## config.mk

```make
export PLATFORM = asap7
export DESIGN_NAME = sparse_pp_accumulator
export DESIGN_NICKNAME = d
export VERILOG_FILES = /design/src/rtl/sparse_pp_accumulator.sv
export SDC_FILE = /design/constraint.sdc
export NUM_CORES = 1
export LEC_CHECK = 0
export ABC_AREA = 1
export CAP_MARGIN = 30
export CORE_MARGIN = 1.5
export CORE_UTILIZATION = 60
export CORNER = WC
export CTS_BUF_LIST = BUFx2_ASAP7_75t_R BUFx4_ASAP7_75t_R BUFx8_ASAP7_75t_R
export DETAILED_ROUTE_END_ITERATION = 6
export DONT_BUFFER_PORTS = 1
export GPL_ROUTABILITY_DRIVEN = 0
export PLACE_DENSITY = 0.77
export SETUP_SLACK_MARGIN = 15.0
export SYNTH_ARGS = -nofsm -noshare
export SYNTH_HDL_FRONTEND = slang
export SYNTH_SLANG_ARGS = --single-unit
export TNS_END_PERCENT = 1
```

## constraint.sdc

```tcl
# times in ps, capacitances in fF
create_clock -name clk -period 1720 [get_ports clk]
set_input_delay 0 -clock clk [delete_from_list [all_inputs] [get_ports clk]]
set_output_delay 0 -clock clk [all_outputs]
set_load 0.5 [all_outputs]
```

## src/rtl/sparse_pp_accumulator.sv

```systemverilog
// Sums sparse Booth partial products into a signed product. One beat per cycle; result valid the cycle after the last beat.
// Beats stall on pp_valid=0. The result is held in DONE until res_ready; start is accepted only in IDLE.
module sparse_pp_accumulator #(
    parameter int B_W   = 8,
    parameter int ACC_W = 16
) (
    input  logic             clk,
    input  logic             rst_n,
    input  logic             start,
    output logic             start_ready,
    input  logic [B_W-1:0]   operand_b,
    input  logic [2:0]       cal_cycle,
    input  logic             pp_valid,
    input  logic [1:0]       pp_index,
    input  logic [1:0]       pp_pos,
    output logic             busy,
    output logic             res_valid,
    input  logic             res_ready,
    output logic [ACC_W-1:0] result
);

    typedef enum logic [1:0] {IDLE, ACCUM, DONE} state_t;

    state_t                  state, state_next;
    logic [ACC_W-1:0]        acc;
    logic [ACC_W-1:0]        acc_sum;
    logic [2:0]              cnt;
    logic [2:0]              cal_clamped;
    logic [B_W-1:0]          b_reg;
    logic signed [B_W+1:0]   b_ext;
    logic signed [B_W+1:0]   pp;
    logic [ACC_W-1:0]        pp_ext;
    logic [ACC_W-1:0]        pp_shift;

    // Two guard bits let -2B of the most negative B stay exact.
    always_comb begin
        b_ext = {{2{b_reg[B_W-1]}}, b_reg};
        pp    = '0;
        case (pp_index)
            2'b00: pp = -(b_ext <<< 1);
            2'b01: pp = b_ext;
            2'b10: pp = b_ext <<< 1;
            2'b11: pp = -b_ext;
            default: pp = '0;
        endcase
        pp_ext      = {{(ACC_W-B_W-2){pp[B_W+1]}}, pp};
        pp_shift    = pp_ext << {pp_pos, 1'b0};
        acc_sum     = acc + pp_shift;
        cal_clamped = (cal_cycle > 3'd4) ? 3'd4 : cal_cycle;
    end

    always_comb begin
        state_next = state;
        case (state)
            IDLE:    if (start) state_next = (cal_clamped == 3'd0) ? DONE : ACCUM;
            ACCUM:   if (pp_valid && cnt == 3'd1) state_next = DONE;
            DONE:    if (res_ready) state_next = IDLE;
            default: state_next = IDLE;
        endcase
    end

    always_ff @(posedge clk) begin
        if (!rst_n) state <= IDLE;
        else        state <= state_next;
    end

    always_ff @(posedge clk) begin
        if (!rst_n) begin
            acc    <= '0;
            cnt    <= '0;
            b_reg  <= '0;
            result <= '0;
        end else begin
            case (state)
                IDLE: begin
                    if (start) begin
                        b_reg <= operand_b;
                        cnt   <= cal_clamped;
                        acc   <= '0;
                        if (cal_clamped == 3'd0) result <= '0;
                    end
                end
                ACCUM: begin
                    if (pp_valid) begin
                        acc <= acc_sum;
                        cnt <= cnt - 3'd1;
                        if (cnt == 3'd1) result <= acc_sum;
                    end
                end
                DONE: begin
                    if (res_ready) acc <= '0;
                end
                default: ;
            endcase
        end
    end

    assign start_ready = (state == IDLE);
    assign busy        = (state == ACCUM) || (state == DONE);
    assign res_valid   = (state == DONE);

endmodule

```

## asap7_excerpts/config.mk

```make
# Some lines of asap7/config.mk
# The design's config.mk overrides what is set with ?=.
export DONT_USE_CELLS          = *x1p*_ASAP7* *xp*_ASAP7*
export DONT_USE_CELLS          += SDF* ICG*
export MIN_ROUTING_LAYER       ?= M2
export MIN_CLK_ROUTING_LAYER   ?= M4
export MAX_ROUTING_LAYER       ?= M7
```

## asap7_excerpts/tech.lef

```lef
# Some lines of asap7/lef/asap7_tech_1x_201209.lef
LAYER M1
  TYPE ROUTING ;
  DIRECTION VERTICAL ;
  PITCH 0.036 ;
  WIDTH 0.018 ;
END M1
LAYER M2
  TYPE ROUTING ;
  DIRECTION HORIZONTAL ;
  WIDTH 0.018 ;
  PITCH 0.045 0.036 ;
END M2
LAYER M3
  TYPE ROUTING ;
  DIRECTION VERTICAL ;
  PITCH 0.036 ;
  WIDTH 0.018 ;
END M3
LAYER M4
  TYPE ROUTING ;
  DIRECTION HORIZONTAL ;
  PITCH 0.048 ;
  WIDTH 0.024 ;
END M4
LAYER M5
  TYPE ROUTING ;
  DIRECTION VERTICAL ;
  PITCH 0.048 ;
  WIDTH 0.024 ;
END M5
LAYER M6
  TYPE ROUTING ;
  DIRECTION HORIZONTAL ;
  PITCH 0.064 ;
  WIDTH 0.032 ;
END M6
LAYER M7
  TYPE ROUTING ;
  DIRECTION VERTICAL ;
  PITCH 0.064 ;
  WIDTH 0.032 ;
  TYPE ROUTING ;
  DIRECTION VERTICAL ;
END M7
# Some lines of asap7/lef/asap7sc7p5t_28_R_1x_220121a.lef
SITE asap7sc7p5t
  CLASS CORE ;
  SIZE 0.054 BY 0.270 ;
END asap7sc7p5t
```

## asap7_excerpts/setRC.tcl

```tcl
# Some lines of asap7/setRC.tcl
# kohm/um and fF/um, for estimates until the routed wires are extracted.
set_layer_rc -layer M2 -resistance 4.62311E-02 -capacitance 1.84542E-01
set_layer_rc -layer M3 -resistance 3.63251E-02 -capacitance 1.53955E-01
set_layer_rc -layer M4 -resistance 2.03083E-02 -capacitance 1.89434E-01
set_layer_rc -layer M5 -resistance 1.93005E-02 -capacitance 1.71593E-01
set_layer_rc -layer M6 -resistance 1.18619E-02 -capacitance 1.76146E-01
set_layer_rc -layer M7 -resistance 1.25311E-02 -capacitance 1.47030E-01
set_wire_rc -signal -resistance 3.23151E-02 -capacitance 1.73323E-01
set_wire_rc -clock -resistance 5.13971E-02 -capacitance 1.44549E-01
```

## asap7_excerpts/cells.lib

```liberty
/* Excerpt of the cell library that the flow read, with its values unchanged. It holds, for a
   selection of cell families, the type with the most instances after synthesis of run 1. It also
   covers part of the worst setup path after layout of run 1. Some of that path's arcs have their
   delay table, in full. The other tables are samples, cut to their first index points. Units and
   nominal conditions, the same in each file, are given once. Other cells, attributes and tables are
   omitted. */
/* asap7/lib/NLDM/asap7sc7p5t_AO_RVT_SS_nldm_211120.lib.gz */
library (asap7sc7p5t_AO_RVT_SS_nldm_211120) {
  delay_model : table_lookup;
  capacitive_load_unit (1,ff);
  leakage_power_unit : "1pW";
  time_unit : "1ps";
  voltage_unit : "1V";
  nom_temperature : 100;
  nom_voltage : 0.63;
  operating_conditions (PVT_0P63V_100C) {
    process : 1;
    temperature : 100;
    voltage : 0.63;
  }
  lu_table_template (delay_template_7x7_x1) {
    variable_1 : input_net_transition;
    variable_2 : total_output_net_capacitance;
  }
  power_lut_template (power_template_7x7_x1) {
    variable_1 : input_transition_time;
    variable_2 : total_output_net_capacitance;
  }
  cell (AO21x1_ASAP7_75t_R) {
    area : 0.08748;
    pin (Y) {
      direction : output;
      function : "(A1 * A2) + (B)";
      timing () {
        related_pin : "A1";
        timing_sense : positive_unate;
        timing_type : combinational;
        cell_fall (delay_template_7x7_x1) {
          index_1 ("5, 10, 20, 40, 80, 160, 320");
          index_2 ("0.72, 1.44, 2.88, 5.76, 11.52, 23.04, 46.08");
          values ( \
            "29.6565, 34.2718, 42.2126, 56.7013, 84.7795, 140.547, 251.876", \
            "31.0481, 35.7188, 43.6294, 58.1717, 86.1846, 141.979, 253.294", \
            "33.9511, 38.566, 46.5066, 61.0042, 89.1069, 144.897, 256.216", \
            "39.9389, 44.5827, 52.5318, 67.0777, 95.1715, 150.938, 262.283", \
            "48.8057, 53.6596, 61.813, 76.6121, 104.773, 160.547, 271.89", \
            "60.6474, 65.8104, 74.2481, 89.0821, 117.506, 173.534, 284.867", \
            "76.6073, 82.1976, 91.075, 106.172, 134.459, 190.638, 302.371" \
          );
        }
      }
    }
    pin (A1) {
      direction : input;
      capacitance : 0.514506;
    }
    pin (A2) {
      direction : input;
      capacitance : 0.528252;
    }
    pin (B) {
      direction : input;
      capacitance : 0.529141;
    }
  }
  cell (AOI21x1_ASAP7_75t_R) {
    area : 0.11664;
    leakage_power () {
      value : 1808.77;
    }
    pin (Y) {
      direction : output;
      function : "(!A1 * !B) + (!A2 * !B)";
      internal_power () {
        related_pin : "B";
        when : "(!A1 * !A2)";
        rise_power (power_template_7x7_x1) {
          index_1 ("5, 10, 20");
          index_2 ("0.36, 0.72");
          values ( \
            "0.200652, 0.203109", \
            "0.197194, 0.198497", \
            "0.193203, 0.194486" \
          );
        }
      }
    }
    pin (A1) {
      direction : input;
      capacitance : 1.02945;
    }
    pin (A2) {
      direction : input;
      capacitance : 0.885352;
    }
    pin (B) {
      direction : input;
      capacitance : 1.06635;
    }
  }
}
/* asap7/lib/NLDM/asap7sc7p5t_INVBUF_RVT_SS_nldm_220122.lib.gz */
library (asap7sc7p5t_INVBUF_RVT_SS_nldm_211120) {
  cell (INVx1_ASAP7_75t_R) {
    area : 0.04374;
    leakage_power () {
      value : 707.158;
    }
    pin (Y) {
      direction : output;
      function : "!A";
    }
    pin (A) {
      direction : input;
      capacitance : 0.578766;
    }
  }
}
/* asap7/lib/NLDM/asap7sc7p5t_OA_RVT_SS_nldm_211120.lib.gz */
library (asap7sc7p5t_OA_RVT_SS_nldm_211120) {
  cell (OAI21x1_ASAP7_75t_R) {
    area : 0.11664;
    leakage_power () {
      value : 1909.21;
    }
    pin (Y) {
      direction : output;
      function : "(!A1 * !A2) + (!B)";
    }
    pin (A1) {
      direction : input;
      capacitance : 1.02824;
    }
    pin (A2) {
      direction : input;
      capacitance : 0.874367;
    }
    pin (B) {
      direction : input;
      capacitance : 1.16756;
    }
  }
}
/* asap7/lib/NLDM/asap7sc7p5t_SIMPLE_RVT_SS_nldm_211120.lib.gz */
library (asap7sc7p5t_SIMPLE_RVT_SS_nldm_211120) {
  lu_table_template (delay_template_7x7_x1) {
    variable_1 : input_net_transition;
    variable_2 : total_output_net_capacitance;
  }
  cell (AND3x1_ASAP7_75t_R) {
    area : 0.08748;
    pin (Y) {
      direction : output;
      function : "(A * B * C)";
      timing () {
        related_pin : "A";
        timing_sense : positive_unate;
        timing_type : combinational;
        cell_rise (delay_template_7x7_x1) {
          index_1 ("5, 10, 20, 40, 80, 160, 320");
          index_2 ("0.72, 1.44, 2.88, 5.76, 11.52, 23.04, 46.08");
          values ( \
            "32.363, 38.2503, 48.4639, 67.4339, 104.471, 178.087, 325.214", \
            "33.5846, 39.4372, 49.68, 68.6199, 105.639, 179.299, 326.463", \
            "36.3848, 42.2546, 52.4902, 71.4648, 108.483, 182.143, 329.266", \
            "42.2451, 48.0964, 58.3239, 77.2968, 114.34, 188.013, 335.146", \
            "51.2541, 57.2655, 67.7861, 86.8712, 123.962, 197.656, 344.785", \
            "64.2065, 70.3738, 81.1003, 100.238, 137.65, 211.459, 358.514", \
            "83.2078, 89.9313, 100.73, 120.083, 157.588, 231.931, 379.383" \
          );
        }
      }
    }
    pin (A) {
      direction : input;
      capacitance : 0.548668;
    }
    pin (B) {
      direction : input;
      capacitance : 0.511133;
    }
    pin (C) {
      direction : input;
      capacitance : 0.510343;
    }
  }
  cell (NAND2x1_ASAP7_75t_R) {
    area : 0.08748;
    leakage_power () {
      value : 1019.9;
    }
    pin (Y) {
      direction : output;
      function : "(!A) + (!B)";
    }
    pin (A) {
      direction : input;
      capacitance : 0.924899;
    }
    pin (B) {
      direction : input;
      capacitance : 0.924444;
    }
  }
}
```

; ---- Word level (Yosys, flattened, before mapping)
; Index checks and enable logic that the tools add are counted.
[totals]
register_bits = 45
out_inout_bits = 19
[op_classes]
add_sub_neg = 4
order_cmp = 1
n_eq_ne = 12
n_shift = 1
mux = 19
n_reduce_logical = 12
[ops]
columns = cell, count
row1 = two-way mux 16 bit, 7
row2 = one-hot mux 16 bit (3 select lines), 1
row3 = one-hot mux 10 bit (4 select lines), 1
row4 = one-hot mux 16 bit (2 select lines), 1
row5 = adder 16 bit, 1
row6 = << shifter 16 x 3 -> 16 bit, 1
row7 = negation 8 -> 10 bit, 1
row8 = negation 9 -> 10 bit, 1
row9 = two-way mux 3 bit, 3
row10 = two-way mux 2 bit, 4
row11 = != test 2 bit (second input constant), 4
row12 = == test 2 bit (second input constant), 3
row13 = one-hot mux 2 bit (3 select lines), 1
row14 = one-hot mux 3 bit (2 select lines), 1
row15 = AND reduction 3 bit, 2
row16 = AND reduction 5 bit, 1
row17 = == test 2 x 1 -> 1 bit (second input constant), 2
row18 = logical NOT 2 bit, 2
row19 = != test 2 x 1 -> 1 bit (second input constant), 2
row20 = AND reduction 4 bit, 1
row21 = == test 3 x 1 -> 1 bit (second input constant), 1
row22 = greater-than comparator 3 bit (second input constant), 1
row23 = logical NOT 3 bit, 1
row24 = nonzero test 3 bit, 1
row25 = other kinds (5), 5

; ---- Logic depth before layout (Yosys ltp)
; Gate-level depths: netlist of run 1.
[logic_depth]
depth_word = 7
depth_mapped = 19

; ---- Worst setup path before layout of run 1
; Ideal clock, no wire load.
[synth_timing]
path_type = register to register
start = register b_reg[0]
end = register acc[14]
setup_ps = 29.9
arrival_time_ps = 643.1
path_slack_ps = 1047.0
path_stages_with_launch = 18
period_less_slack_ps = 673.0
path_cell_list = DFFHQNx1 BUFx6f AO21x1 XOR2x2 NOR2x1 NAND2x1 FAx1 INVx1 FAx1 INVx1 FAx1 NAND3x1 AOI21x1 AND3x1 NAND2x1 AOI21x1 OAI21x1 AOI21x1
[synth_via]
elab_chain_cells = 6
elab_cells_between_ends = 7
classes_between = 3 x add/sub / 1 x shift / 3 x mux
[synth_rtl]
columns = element, line
row1 = start: declaration, 29  ; logic [B_W-1:0] b_reg;
row2 = start signal: assignment, 77  ; b_reg <= operand_b;
row3 = negation 9 -> 10 bit or negation 8 -> 10 bit (tied branches), "40, 43"
row4 = one-hot mux 10 bit (4 select lines) *, 39  ; case (pp_index)
row5 = << shifter 16 x 3 -> 16 bit *, 47  ; pp_shift = pp_ext << {pp_pos, 1'b0};
row6 = adder 16 bit *, 48  ; acc_sum = acc + pp_shift;
row7 = two-way mux 16 bit *, 84  ; if (pp_valid) begin
row8 = one-hot mux 16 bit (3 select lines) *, 74  ; case (state)
row9 = end signal: assignment, 85  ; acc <= acc_sum;
row10 = end: declaration, 25  ; logic [ACC_W-1:0] acc;
; Mark *: on every way between the ends. The rest lies on a longest branch, timed or not. The select of a mux whose other input is x is not followed.
; A chain may end at the register's enable or synchronous reset.

; ---- Worst setup path after layout of run 1
[layout_timing]
start = register b_reg[0]
end = register result[14]
[layout_via]
elab_chain_cells = 7
elab_cells_between_ends = 8
classes_between = 3 x add/sub / 1 x shift / 4 x mux
[layout_rtl]
columns = element, line
row1 = negation 9 -> 10 bit or negation 8 -> 10 bit (tied branches), "40, 43"
row2 = one-hot mux 10 bit (4 select lines) *, 39
row3 = << shifter 16 x 3 -> 16 bit *, 47
row4 = adder 16 bit *, 48
row5 = two-way mux 16 bit *, 87  ; if (cnt == 3'd1) result <= acc_sum;
row6 = two-way mux 16 bit *, 84
row7 = one-hot mux 16 bit (2 select lines) *, 74
row8 = end signal: assignment, 87
row9 = end: declaration, 19  ; output logic [ACC_W-1:0] result
; Marks and branches as above.

; ---- Use of the excerpt's cells after synthesis of run 1
[synth_cells_by_type]
columns = lib_cell, count, area_um2
row1 = INVx1, 83, 3.630
row2 = AOI21x1, 78, 9.098
row3 = NAND2x1, 56, 4.899
row4 = OAI21x1, 53, 6.182
row5 = AO21x1, 49, 4.287
row6 = AND3x1, 9, 0.787
row7 = other types (28), 244, 34.773
row8 = total, 572, 63.656

; ---- Slew, load and delay along the final worst setup path of run 1
; Loads are pin plus wire capacitance. Wire resistance can move a delay away from a plain table lookup.
[layout_launch]
path_type = register to register
launch_clock_arrival_ps = 82.9
[layout_arcs]
columns = lib_cell, pins, edges, wire_delay_in_ps, input_slew_ps, output_load_fF, cell_delay_ps
row1 = DFFHQNx1, CLK to QN, rise to fall, 0.0, 63.3, 8.70, 143.2
row2 = AND2x2, A to Y, fall to fall, 0.9, 114.4, 2.37, 64.7
row3 = OR3x1, B to Y, fall to fall, 0.1, 23.7, 1.01, 48.7
row4 = NAND2x1, B to Y, fall to rise, 0.1, 22.1, 2.13, 27.5
row5 = OAI21x1, A2 to Y, rise to fall, 0.3, 43.7, 1.18, 21.9
row6 = AO21x1, A1 to Y, fall to fall, 0.1, 56.7, 2.02, 51.6
row7 = FAx1, B to CON, fall to rise, 0.2, 29.2, 1.62, 49.9
row8 = INVx1, A to Y, rise to fall, 0.1, 79.6, 2.35, 39.5
row9 = FAx1, CI to CON, fall to rise, 0.1, 43.3, 1.90, 54.5
row10 = NAND3x1, B to Y, rise to fall, 0.2, 88.4, 1.94, 33.4
row11 = AOI21x1, A2 to Y, fall to rise, 0.1, 36.7, 3.86, 43.0
row12 = AND3x1, A to Y, rise to rise, 0.3, 67.8, 1.66, 56.0
row13 = NAND2x1, B to Y, rise to fall, 0.2, 34.3, 1.18, 19.4
row14 = AOI21x1, A2 to Y, fall to rise, 0.1, 21.2, 1.18, 22.0
row15 = OAI21x1, A1 to Y, rise to fall, 0.1, 31.3, 1.85, 22.2
row16 = AOI21x1, A2 to Y, fall to rise, 0.1, 50.3, 0.60, 23.2
[layout_path_end]
arrival_time_ps = 806.5
required_time_ps = 1781.1
path_slack_ps = 974.5

==> results of run 1 <==
## cells in the mapped netlist, types with 2 or more instances
cell type	instances
AND2x2	12
OR3x1	8
AND3x1	9
INVx2	3
MAJx2	2
NOR2x1	51
NAND2x1	56
INVx1	83
OAI21x1	53
AOI21x1	78
DFFHQNx1	45
NOR3x1	5
AO21x1	49
NOR2x2	5
XNOR2x2	5
XOR2x2	9
BUFx6f	2
OA21x2	27
AOI22x1	3
BUFx2	24
OA211x2	7
AOI211x1	2
AND2x4	2
NAND3x1	11
OR2x2	2
NAND2x2	8
INVx4	2
FAx1	3
## power by group
group,switching (mW),internal [mW]
Combinational,0.0480,0.0326
Sequential,0.00679,0.0354
Clock,0.00813,0.00452
Total,0.0629,0.0725
## cell families after synthesis
kind of cell	after synthesis
AND/OR/NAND/NOR	170
flip-flops	45
adder cells (fa/ha/maj)	5
buffers and inverters	117
XOR/XNOR	14
AO/OA/AOI/OAI	221
## per-layer routing
layer | track usage [%] | vias up | part of all wire (%)
M1 | - | 1937 | -
M2 | 18.2 | 2474 | 37
M3 | 18.4 | 230 | 54
M4 | 2.31 | 23 | 8.3
M5 | 1.30 | 0 | 1.5
M6 | 0 | 0 | 0
M7 | 0 | - | 0
## cell type report
class / instances / share of cell area, %
flip-flops and latches: 45 / 19.2
clock inverters: 1 / 0.107
multi-input cells: 410 / 64.7
repair buffers: 57 / 6.08
clock buffers: 7 / 0.895
inverters: 89 / 5.93
well taps: 74 / 3.15
## layout by cell type, fill, tap and decap left out, drive strengths merged, types with 3 or more instances in the layout
master  count
AND3        9
DFFHQN     45
NAND3      11
OA21       27
OA211       7
FA          3
BUF        64
XNOR2       5
AOI22       3
NAND2      64
OR3         8
AOI21      78
AO21       49
NOR2       56
OAI21      53
XOR2        9
INV        90
AND2       14
NOR3        5
## final timing paths
kind,endpoint,slack [ps],depth (start not counted)
max reg2reg,result[14],975,15
min,state[0],4,5
max,result[14],975,15
min reg2reg,result[9],98,2
## critical path, stage by stage, from the launching register on
cell	delay, ps
DFFHQNx1	143
AND2x2	65
OR3x1	49
NAND2x1	28
OAI21x1	22
AO21x1	52
FAx1	50
INVx1	40
FAx1	55
NAND3x1	33
AOI21x1	43
AND3x1	56
NAND2x1	19
AOI21x1	22
OAI21x1	22
AOI21x1	23
## through the flow
step / utilization, % / cell area (um2) / hold slack, ps / std cells
5_1_grt: 66.7 / 68.4 / 0.304 / 683
3_3_place_gp: 62.4 / 63.9 / 6.70 / 623
6_report: 66.7 / 68.4 / 3.68 / 683
3_5_place_dp: 62.4 / 63.9 / 5.92 / 623
4_1_cts: 66.7 / 68.3 / 0.0278 / 682
2_1_floorplan: - / 63.7 / 17.1 / 572
==> flow_summary_export.csv, run 1 <==
group,metric,value,unit
critical_path,worstPathRequired,1781,ps
critical_path,cp.arrival,807,ps
critical_path,crit_path_start,"b_reg[0]",
yosys,yosysWarnings,1,
grt,grt_max_degree,28,
finish,n_fill_cell,542,
finish,diodes,0,
timing,rsz0062_at_grt,"no",
yosys,yosysSeqAreaShare,20.6,%
yosys,avgSynthCellArea,0.111,um2
timing,setup_violations,0,
yosys,synth_cell_types,34,
finish,nets,631,
routing,route.detailed.drc,0,
pwr,power_density,1990,nW/um2
yosys,synthAdderAreaFrac,1.37,%
routing,wl,1190,um
finish,regArea,13.1,um2
grt,track_usage,8.36,%
yosys,synth_compound_area_share,38.0,%
clock_network,cts_buffer_depth,2,
critical_path,start_kind,"flop",
critical_path,critical_path_class,"reg -> reg",
timing,fmax,1.34,GHz
pwr,p_leak,741,nW
routing,firstDrtPassIters,2,
timing,drv_slew,0,
critical_path,r2r_start,"b_reg[0]",
yosys,synthArstFlopShare,0,%
yosys,ys.flop_type,"DFFHQNx1",
timing,setup_ws,975,ps
yosys,synthesis.nets,595,
clock_network,cts_buffers,5,
finish,layout-drive-gt1-share,24.6,%
routing,drtAntennaViolNets,0,
routing,m4_length,99,um
timing,timing.final.crit_share,43.3,%
clock_network,cts_setup_buffers,0,
min_path,hp-start,"start",
clock_network,clk_pin_slew_worst_paths,67,ps
routing,post_drt_wl_per_cell,1.74,um
min_path,hp-class,"in -> reg",
floorplan,ios,39,
yosys,synth-simple-area-share,26.6,%
grt,grt_pass1_vias,4504,
floorplan,chipHeight,13.3,um
timing,min_period,745,ps
clock_network,tritoncts,"done",
yosys,synth_comb_area_leader,"compound AO/OA/AOI/OAI gates",
yosys,synth_top_area_share,20.6,%
routing,drtIter0Drc,46,
yosys,yosysTopAreaCell,"DFFHQNx1",
floorplan,core,102,um2
routing,vias,4664,
yosys,netlist_area,63.7,um2
timing,relSlewSlack,26.2,%
clock_network,cts-root-buf,"BUFx2",
yosys,synth_area_leaders,"DFFHQNx1, AOI21x1, OAI21x1, NAND2x1, NOR2x1",
critical_path,endpoint_kind,"flop",
floorplan,die_width,13.3,um
routing,avgViaCountPerCell,6.83,
floorplan,start_util,62.1,%
finish,area_growth,7.44,%
clock_network,clk_latency,86,ps
clock_network,cts.htree.levels,2,
yosys,synth_xor_area_share,3.53,%
yosys,synthCells,572,
place,hpwl,944,um
floorplan,rows,37,
routing,wl_m3,635,um
status,status,"finished clean",
clock_network,post_cts_resized,0,
pwr,p_total,0.136,mW
critical_path,cp_max_fo,9,
grt,grt-ovfl-total,0,
clock_network,cts.sinks,45,
run,cap_violations,0,
timing,fin_skew,10.3,ps
place,place.port_buffers,0,
yosys,ys_ff_latch,45,
place,place_ws,986,ps
finish,multiInputGateArea,44.2,um2
grt,grt_pass1_wl,2040,um
clock_network,post_cts_hold_buffer_count,51,
timing,hold_viol_final,0,
timing,worst_pin_slew,236,ps
floorplan,die-area,177,um2
routing,m2Wirelength,433,um
timing,tns,0,ps
pwr,vdd_drop_max,0.835,mV
Note: power is estimated with default switching activity, not from simulation.
==> inputs of run 2 (changes only) <==
Settings changed: CORE_UTILIZATION 60 to 59, PLACE_DENSITY 0.77 to 0.79.
Clock period 1720 ps to 648 ps, I/O delays scaled along.
==> run 2 against run 1 <==
Net effect:
- the run now ends with setup timing unresolved
- highest routed layer unchanged
- count of clock-buffer cells in the layout shrank 1
- flip-flop and latch count unchanged
- die area rose by 1.3%
- largest cell class unchanged
- maximum frequency grew 6.0%
- critical endpoint is now acc[14]
- critical path depth up 1
==> flow_summary_export.csv, run 2 (synthesized netlist as in run 1, its figures left out) <==
group,metric,value,unit
timing,relSlewSlack,42.9,%
critical_path,start_kind,"flop",
routing,drtIter0Drc,88,
floorplan,die_width,13.4,um
finish,fin_util,69.8,%
critical_path,crit_buf_inv,2,
routing,vias,5063,
grt,track_usage,9.02,%
clock_network,clk_pin_slew_worst_paths,70,ps
floorplan,start_util,59.8,%
grt,grt-ovfl-total,0,
critical_path,cp_max_fo,5,
run,cap_violations,0,
finish,nets,703,
finish,multiInputGateArea,44.4,um2
min_path,hp-class,"in -> reg",
finish,final_cell_mix,"BUFx2, INVx1, AOI21x1",
routing,avgViaCountPerCell,6.69,
critical_path,critical-path-max-stage-delay,113,ps
routing,post_drt_wl_per_cell,1.71,um
place,post_dp_cell_area,68.7,um2
pwr,vdd_drop_max,2.35,mV
critical_path,critPathMostFrequentCell,"AOI21x1",
floorplan,core,106,um2
critical_path,reg2regPathDepth,16,
critical_path,cp.arrival,769,ps
timing,setup_violations,23,
finish,n_fill_cell,529,
finish,stdcell_count,757,
critical_path,endpoint_kind,"flop",
routing,wl,1300,um
timing,timing.final.crit_share,109,%
grt,grt_use_m2,18.2,%
floorplan,chipHeight,13.4,um
finish,area_growth,16.6,%
finish,final_common_cell,"BUFx2",
place,place_ws,-40.3,ps
grt,grt_pass1_vias,4821,
timing,min_period,703,ps
critical_path,cp_top_family,"simple AND/OR/NAND/NOR gates",
critical_path,critical_path_class,"reg -> reg",
place,place.port_buffers,0,
grt,globalRoutem3Util,21.0,%
min_path,hold_depth,6,
clock_network,cts.sinks,45,
timing,fmax,1.42,GHz
place,hpwl,1020,um
grt,grt_pass1_wl,2180,um
grt,grt.busiest_layer,"M3",
clock_network,tritoncts,"done",
timing,worst_pin_slew,183,ps
floorplan,rows,38,
finish,layout-drive-gt1-share,33.0,%
finish,diodes,0,
clock_network,cts-root-buf,"BUFx2",
timing,drv_slew,0,
clock_network,cts_buffer_depth,2,
timing,rsz0062_at_grt,"yes",
timing,fin_skew,11.7,ps
timing,setup_ws,-55.3,ps
pwr,p_total,0.388,mW
clock_network,cts.htree.levels,2,
pwr,p_leak,850,nW
pwr,power_density,5230,nW/um2
floorplan,die-area,179,um2
timing,hold_viol_final,0,
grt,use_m4,2.45,%
routing,firstDrtPassIters,4,
clock_network,clk_latency,89,ps
clock_network,cts_buffers,5,
timing,tns,-801,ps
critical_path,slowest_stage,"DFFHQNx1",
status,violations,"setup timing",
status,status,"finished, violations left",
critical_path,crit_chain,"BUFx3 -> AND2x2 -> OR3x1 -> NAND2x1 -> OAI21x1 -> AO21x1 -> FAx1 -> INVx1 -> FAx1 -> NAND3x1 -> AOI21x1 -> AND3x1 -> NAND2x1 -> AOI21x1 -> OAI21x1 -> AOI21x1",
finish,finalInstanceArea,74.2,um2
critical_path,path_depth,16,
finish,regArea,13.1,um2
routing,route.detailed.drc,0,
critical_path,worstPathRequired,714,ps
routing,drtAntennaViolNets,0,
floorplan,ios,39,
timing,fin_hold_ws,5.70,ps
place,dp_cells,688,
grt,grt_max_degree,27,
-- run 2: changes by cell type in the layout (fill, tap and decap cells not counted), sizes merged --
| cell | change |
|---|---|
| BUF | +71 |
| INV | +1 |
-- run 2: per-layer routing --
layer | vias to the layer above | wire, um
M6 | 0 | 0
M3 | 226 | 726
M5 | 0 | 17
M4 | 33 | 108
M2 | 2724 | 445
M7 | - | 0
M1 | 2080 | -
-- run 2: layout make-up --
class | count | share of cell area, %
clock buffer | 6 | 0.727
sequential | 45 | 17.7
timing repair buffer | 129 | 13.1
multi-input combinational | 410 | 59.8
clock inverter | 2 | 0.216
tap | 76 | 2.99
inverter | 89 | 5.48
-- run 2: worst reg2reg max path, delay by kind of cell, from the launching register on --
family	cells	stage delay, ps
AOI/OAI and AO/OA	6	176
adders and majority gates	2	97
buffers and inverters	2	80
DFF	1	113
and+or+nand+nor	6	215
-- run 2: final timing paths --
path,startpoint,end,slack (ps)
worst min-delay path,pp_pos[1],acc[4],6
worst max register to register,b_reg[0],acc[14],-55
worst max-delay path,b_reg[0],acc[14],-55
worst min register to register,result[12],result[12],97
-- run 2: power breakdown --
group          internal, mW  leakage, nW  switching [mW]  total, mW
Combinational         0.106          716           0.137      0.244
Sequential           0.0939          123          0.0165      0.111
Clock                0.0115         10.5          0.0224     0.0339
-- run 2: timing repair --
| item | 4_1_cts | 5_1_grt |
|---|---|---|
| pin swaps | 13 | 11 |
| hold endpoints to repair | 21 | 3 |
| setup buffers | 7 | 1 |
| gates resized for setup | 4 | 4 |
| hold buffers | 50 | 3 |
| setup endpoints to repair | 22 | 24 |
==> inputs of run 3 (changes only) <==
Settings changed: ABC_AREA 1 to not set.
==> run 3 against run 2 <==
Net effect:
- highest routed layer unchanged
- count of clock-buffer cells in the layout unchanged
- die area up 1.6%
- register-to-register slack worse by 130 ps
- critical endpoint is now acc[12]
- largest power group unchanged
- maximum frequency down 16%
- largest cell class unchanged
- synthesized area up 2.0%
- sequential power down 21%
- first-iteration DRC count up 64%
- cell area up 6.6%
- global-route usage up 1.8 points
- clock skew down 1.2 ps
- the run ends with hold timing, setup timing unresolved
- final cell count up 7.0%
==> flow_summary_export.csv, run 3 <==
group,metric,value,unit
status,status,"finished, violations left",
status,violations,"hold timing, setup timing",
routing,route.detailed.drc,0,
floorplan,rows,38,
yosys,synth-simple-area-share,34.2,%
critical_path,critical_path_class,"reg -> reg",
grt,grt_pass1_wl,2630,um
yosys,synth_comb_area_leader,"simple AND/OR/NAND/NOR gates",
finish,final_common_cell,"BUFx2",
yosys,synth_xor_area_share,4.45,%
floorplan,ios,39,
pwr,power_density,4060,nW/um2
finish,n_fill_cell,483,
yosys,synthAdderAreaFrac,2.56,%
clock_network,cts_buffer_depth,2,
clock_network,cts-root-buf,"BUFx2",
pwr,p_leak,1070,nW
timing,worst_pin_slew,191,ps
floorplan,die-area,182,um2
clock_network,clk_pin_slew_worst_paths,73,ps
grt,track_usage,10.8,%
place,post_dp_cell_area,70.0,um2
timing,setup_violations,24,
routing,firstDrtPassIters,4,
finish,final_cell_mix,"BUFx2, INVx1, OR3x1, DFFHQNx1, AO21x1",
clock_network,cts_buffers,5,
routing,drtIter0Drc,144,
timing,fin_hold_ws,-94.0,ps
routing,vias,6091,
yosys,yosysTopAreaCell,"DFFHQNx1",
yosys,yosysWarnings,1,
floorplan,start_util,60.4,%
timing,hold_viol_final,17,
yosys,ys_ff_latch,45,
timing,setup_ws,-188,ps
yosys,ys.flop_type,"DFFHQNx1",
yosys,synth_area_leaders,"DFFHQNx1, OR3x1, AO21x1, BUFx2, AND3x1",
critical_path,cp_max_fo,6,
critical_path,cp_top_family,"compound AO/OA/AOI/OAI gates",
floorplan,chipHeight,13.5,um
routing,m4_length,168,um
timing,fin_skew,10.6,ps
clock_network,cts.sinks,45,
clock_network,tritoncts,"done",
clock_network,post_cts_hold_buffer_count,106,
clock_network,cts.htree.levels,2,
yosys,synth_cell_types,41,
pwr,vdd_drop_max,2.07,mV
timing,fmax,1.20,GHz
finish,diodes,0,
critical_path,start_kind,"flop",
critical_path,crit_buf_inv,3,
critical_path,slowest_stage,"DFFHQNx1",
timing,relSlewSlack,40.3,%
finish,finalInstanceArea,79.2,um2
place,hpwl,1070,um
routing,drtAntennaViolNets,0,
grt,grt-ovfl-total,0,
yosys,synthesis.nets,596,
timing,timing.final.crit_share,129,%
finish,layout-drive-gt1-share,48.1,%
finish,area_growth,21.9,%
yosys,synth_compound_area_share,27.4,%
yosys,synthCells,573,
place,place.port_buffers,0,
run,cap_violations,0,
yosys,yosys-top-cells-count,"INVx1, BUFx2, DFFHQNx1, OR3x1, AO21x1",
critical_path,endpoint_kind,"flop",
yosys,netlist_area,64.9,um2
yosys,yosysSeqAreaShare,20.2,%
grt,grt_max_degree,49,
min_path,hp-class,"in -> reg",
critical_path,critical-path-max-stage-delay,123,ps
critical_path,cp.arrival,928,ps
yosys,synth.most_common_cell,"INVx1",
routing,wl,1630,um
grt,grt_pass1_vias,5658,
yosys,synth_top_area_share,20.2,%
critical_path,crit_chain,"NAND2x1 -> AO21x1 -> AO21x1 -> FAx1 -> INVx1 -> FAx1 -> INVx1 -> FAx1 -> INVx1 -> AO31x2 -> AO221x1 -> OA31x2 -> OA211x2 -> OA21x2 -> OR5x1 -> AO32x1",
finish,nets,756,
routing,m2Wirelength,527,um
yosys,avgSynthCellArea,0.113,um2
floorplan,die_width,13.5,um
timing,min_period,836,ps
timing,rsz0062_at_grt,"yes",
critical_path,worstPathRequired,740,ps
timing,drv_slew,0,
floorplan,core,107,um2
yosys,synthArstFlopShare,0,%
routing,avgViaCountPerCell,7.52,
timing,tns,-3384,ps
routing,post_drt_wl_per_cell,2.01,um
clock_network,clk_latency,90,ps
routing,wl_m3,886,um
[run 3: changes by cell type in the layout (fill, tap and decap cells not counted), sizes merged, moves of 17 or more]
cell,change
NOR2,-40
OA211,+17
AND3,+31
AOI21,-67
OAI21,-44
AND2,+24
INV,-31
NAND2,-31
BUF,+83
OR3,+37
AND4,+17
[run 3: cells by family after synthesis]
| group | after synthesis |
|---|---|
| xor gates and xnor gates | 18 |
| buffers and inverters | 117 |
| and+or+nand+nor | 234 |
| AOI/OAI and AO/OA | 148 |
| DFF | 45 |
| adders and majority gates | 11 |
[run 3: final timing paths]
kind,slack [ps],cells past startpoint,startpoint,endpoint
hold / removal,-94,1,rst_n,acc[8]
setup reg to reg,-188,16,b_reg[1],acc[12]
setup / recovery,-188,16,b_reg[1],acc[12]
hold reg to reg,101,2,result[9],result[9]
[run 3: routing by layer]
layer / track usage [%] / part of all wire [%] / vias up
M2: 22.1 / 32 / 3213
M5: 2.11 / 3.0 / 0
M6: 0 / 0 / 0
M4: 2.23 / 10 / 57
M3: 25.3 / 54 / 479
M1: - / - / 2342
M7: 0 / 0 / -
[run 3: what timing repair did]
action	4_1_cts	5_1_grt
gates resized for setup	2	4
endpoints found under the setup margin	24	24
pin swaps	24	6
setup buffers	7	3
cloned	0	0
endpoints found under the hold margin	45	17
[run 3: cell type report]
cell class              count  area, um2  share of cell area [%]
clock buffers               6      0.437                   0.552
well taps                  76       2.22                    2.80
inverters                  58       2.58                    3.26
multi-input cells         411       44.5                    56.3
flip-flops and latches     45       13.1                    16.6
clock inverters             2      0.175                   0.221
repair buffers            212       16.1                    20.3
[run 3: per-stage QoR]
stage               power, mW  util [%]  hold slack [ps]  std cells  worst slack (ps)
floorplan               0.236         -             21.3        573              -226
global placement        0.265      65.1             7.25        686              -154
detailed placement      0.268      65.1             8.62        686              -169
finish                  0.322      73.7            -94.0        810              -188
global route            0.332      73.7             -103        810              -209
CTS                     0.316      73.4            -98.2        807              -161
[run 3: where the power goes]
part | internal [mW] | switching, mW | total (mW)
Combinational | 0.103 | 0.0970 | 0.201
Sequential | 0.0800 | 0.00792 | 0.0880
Clock | 0.00886 | 0.0232 | 0.0321
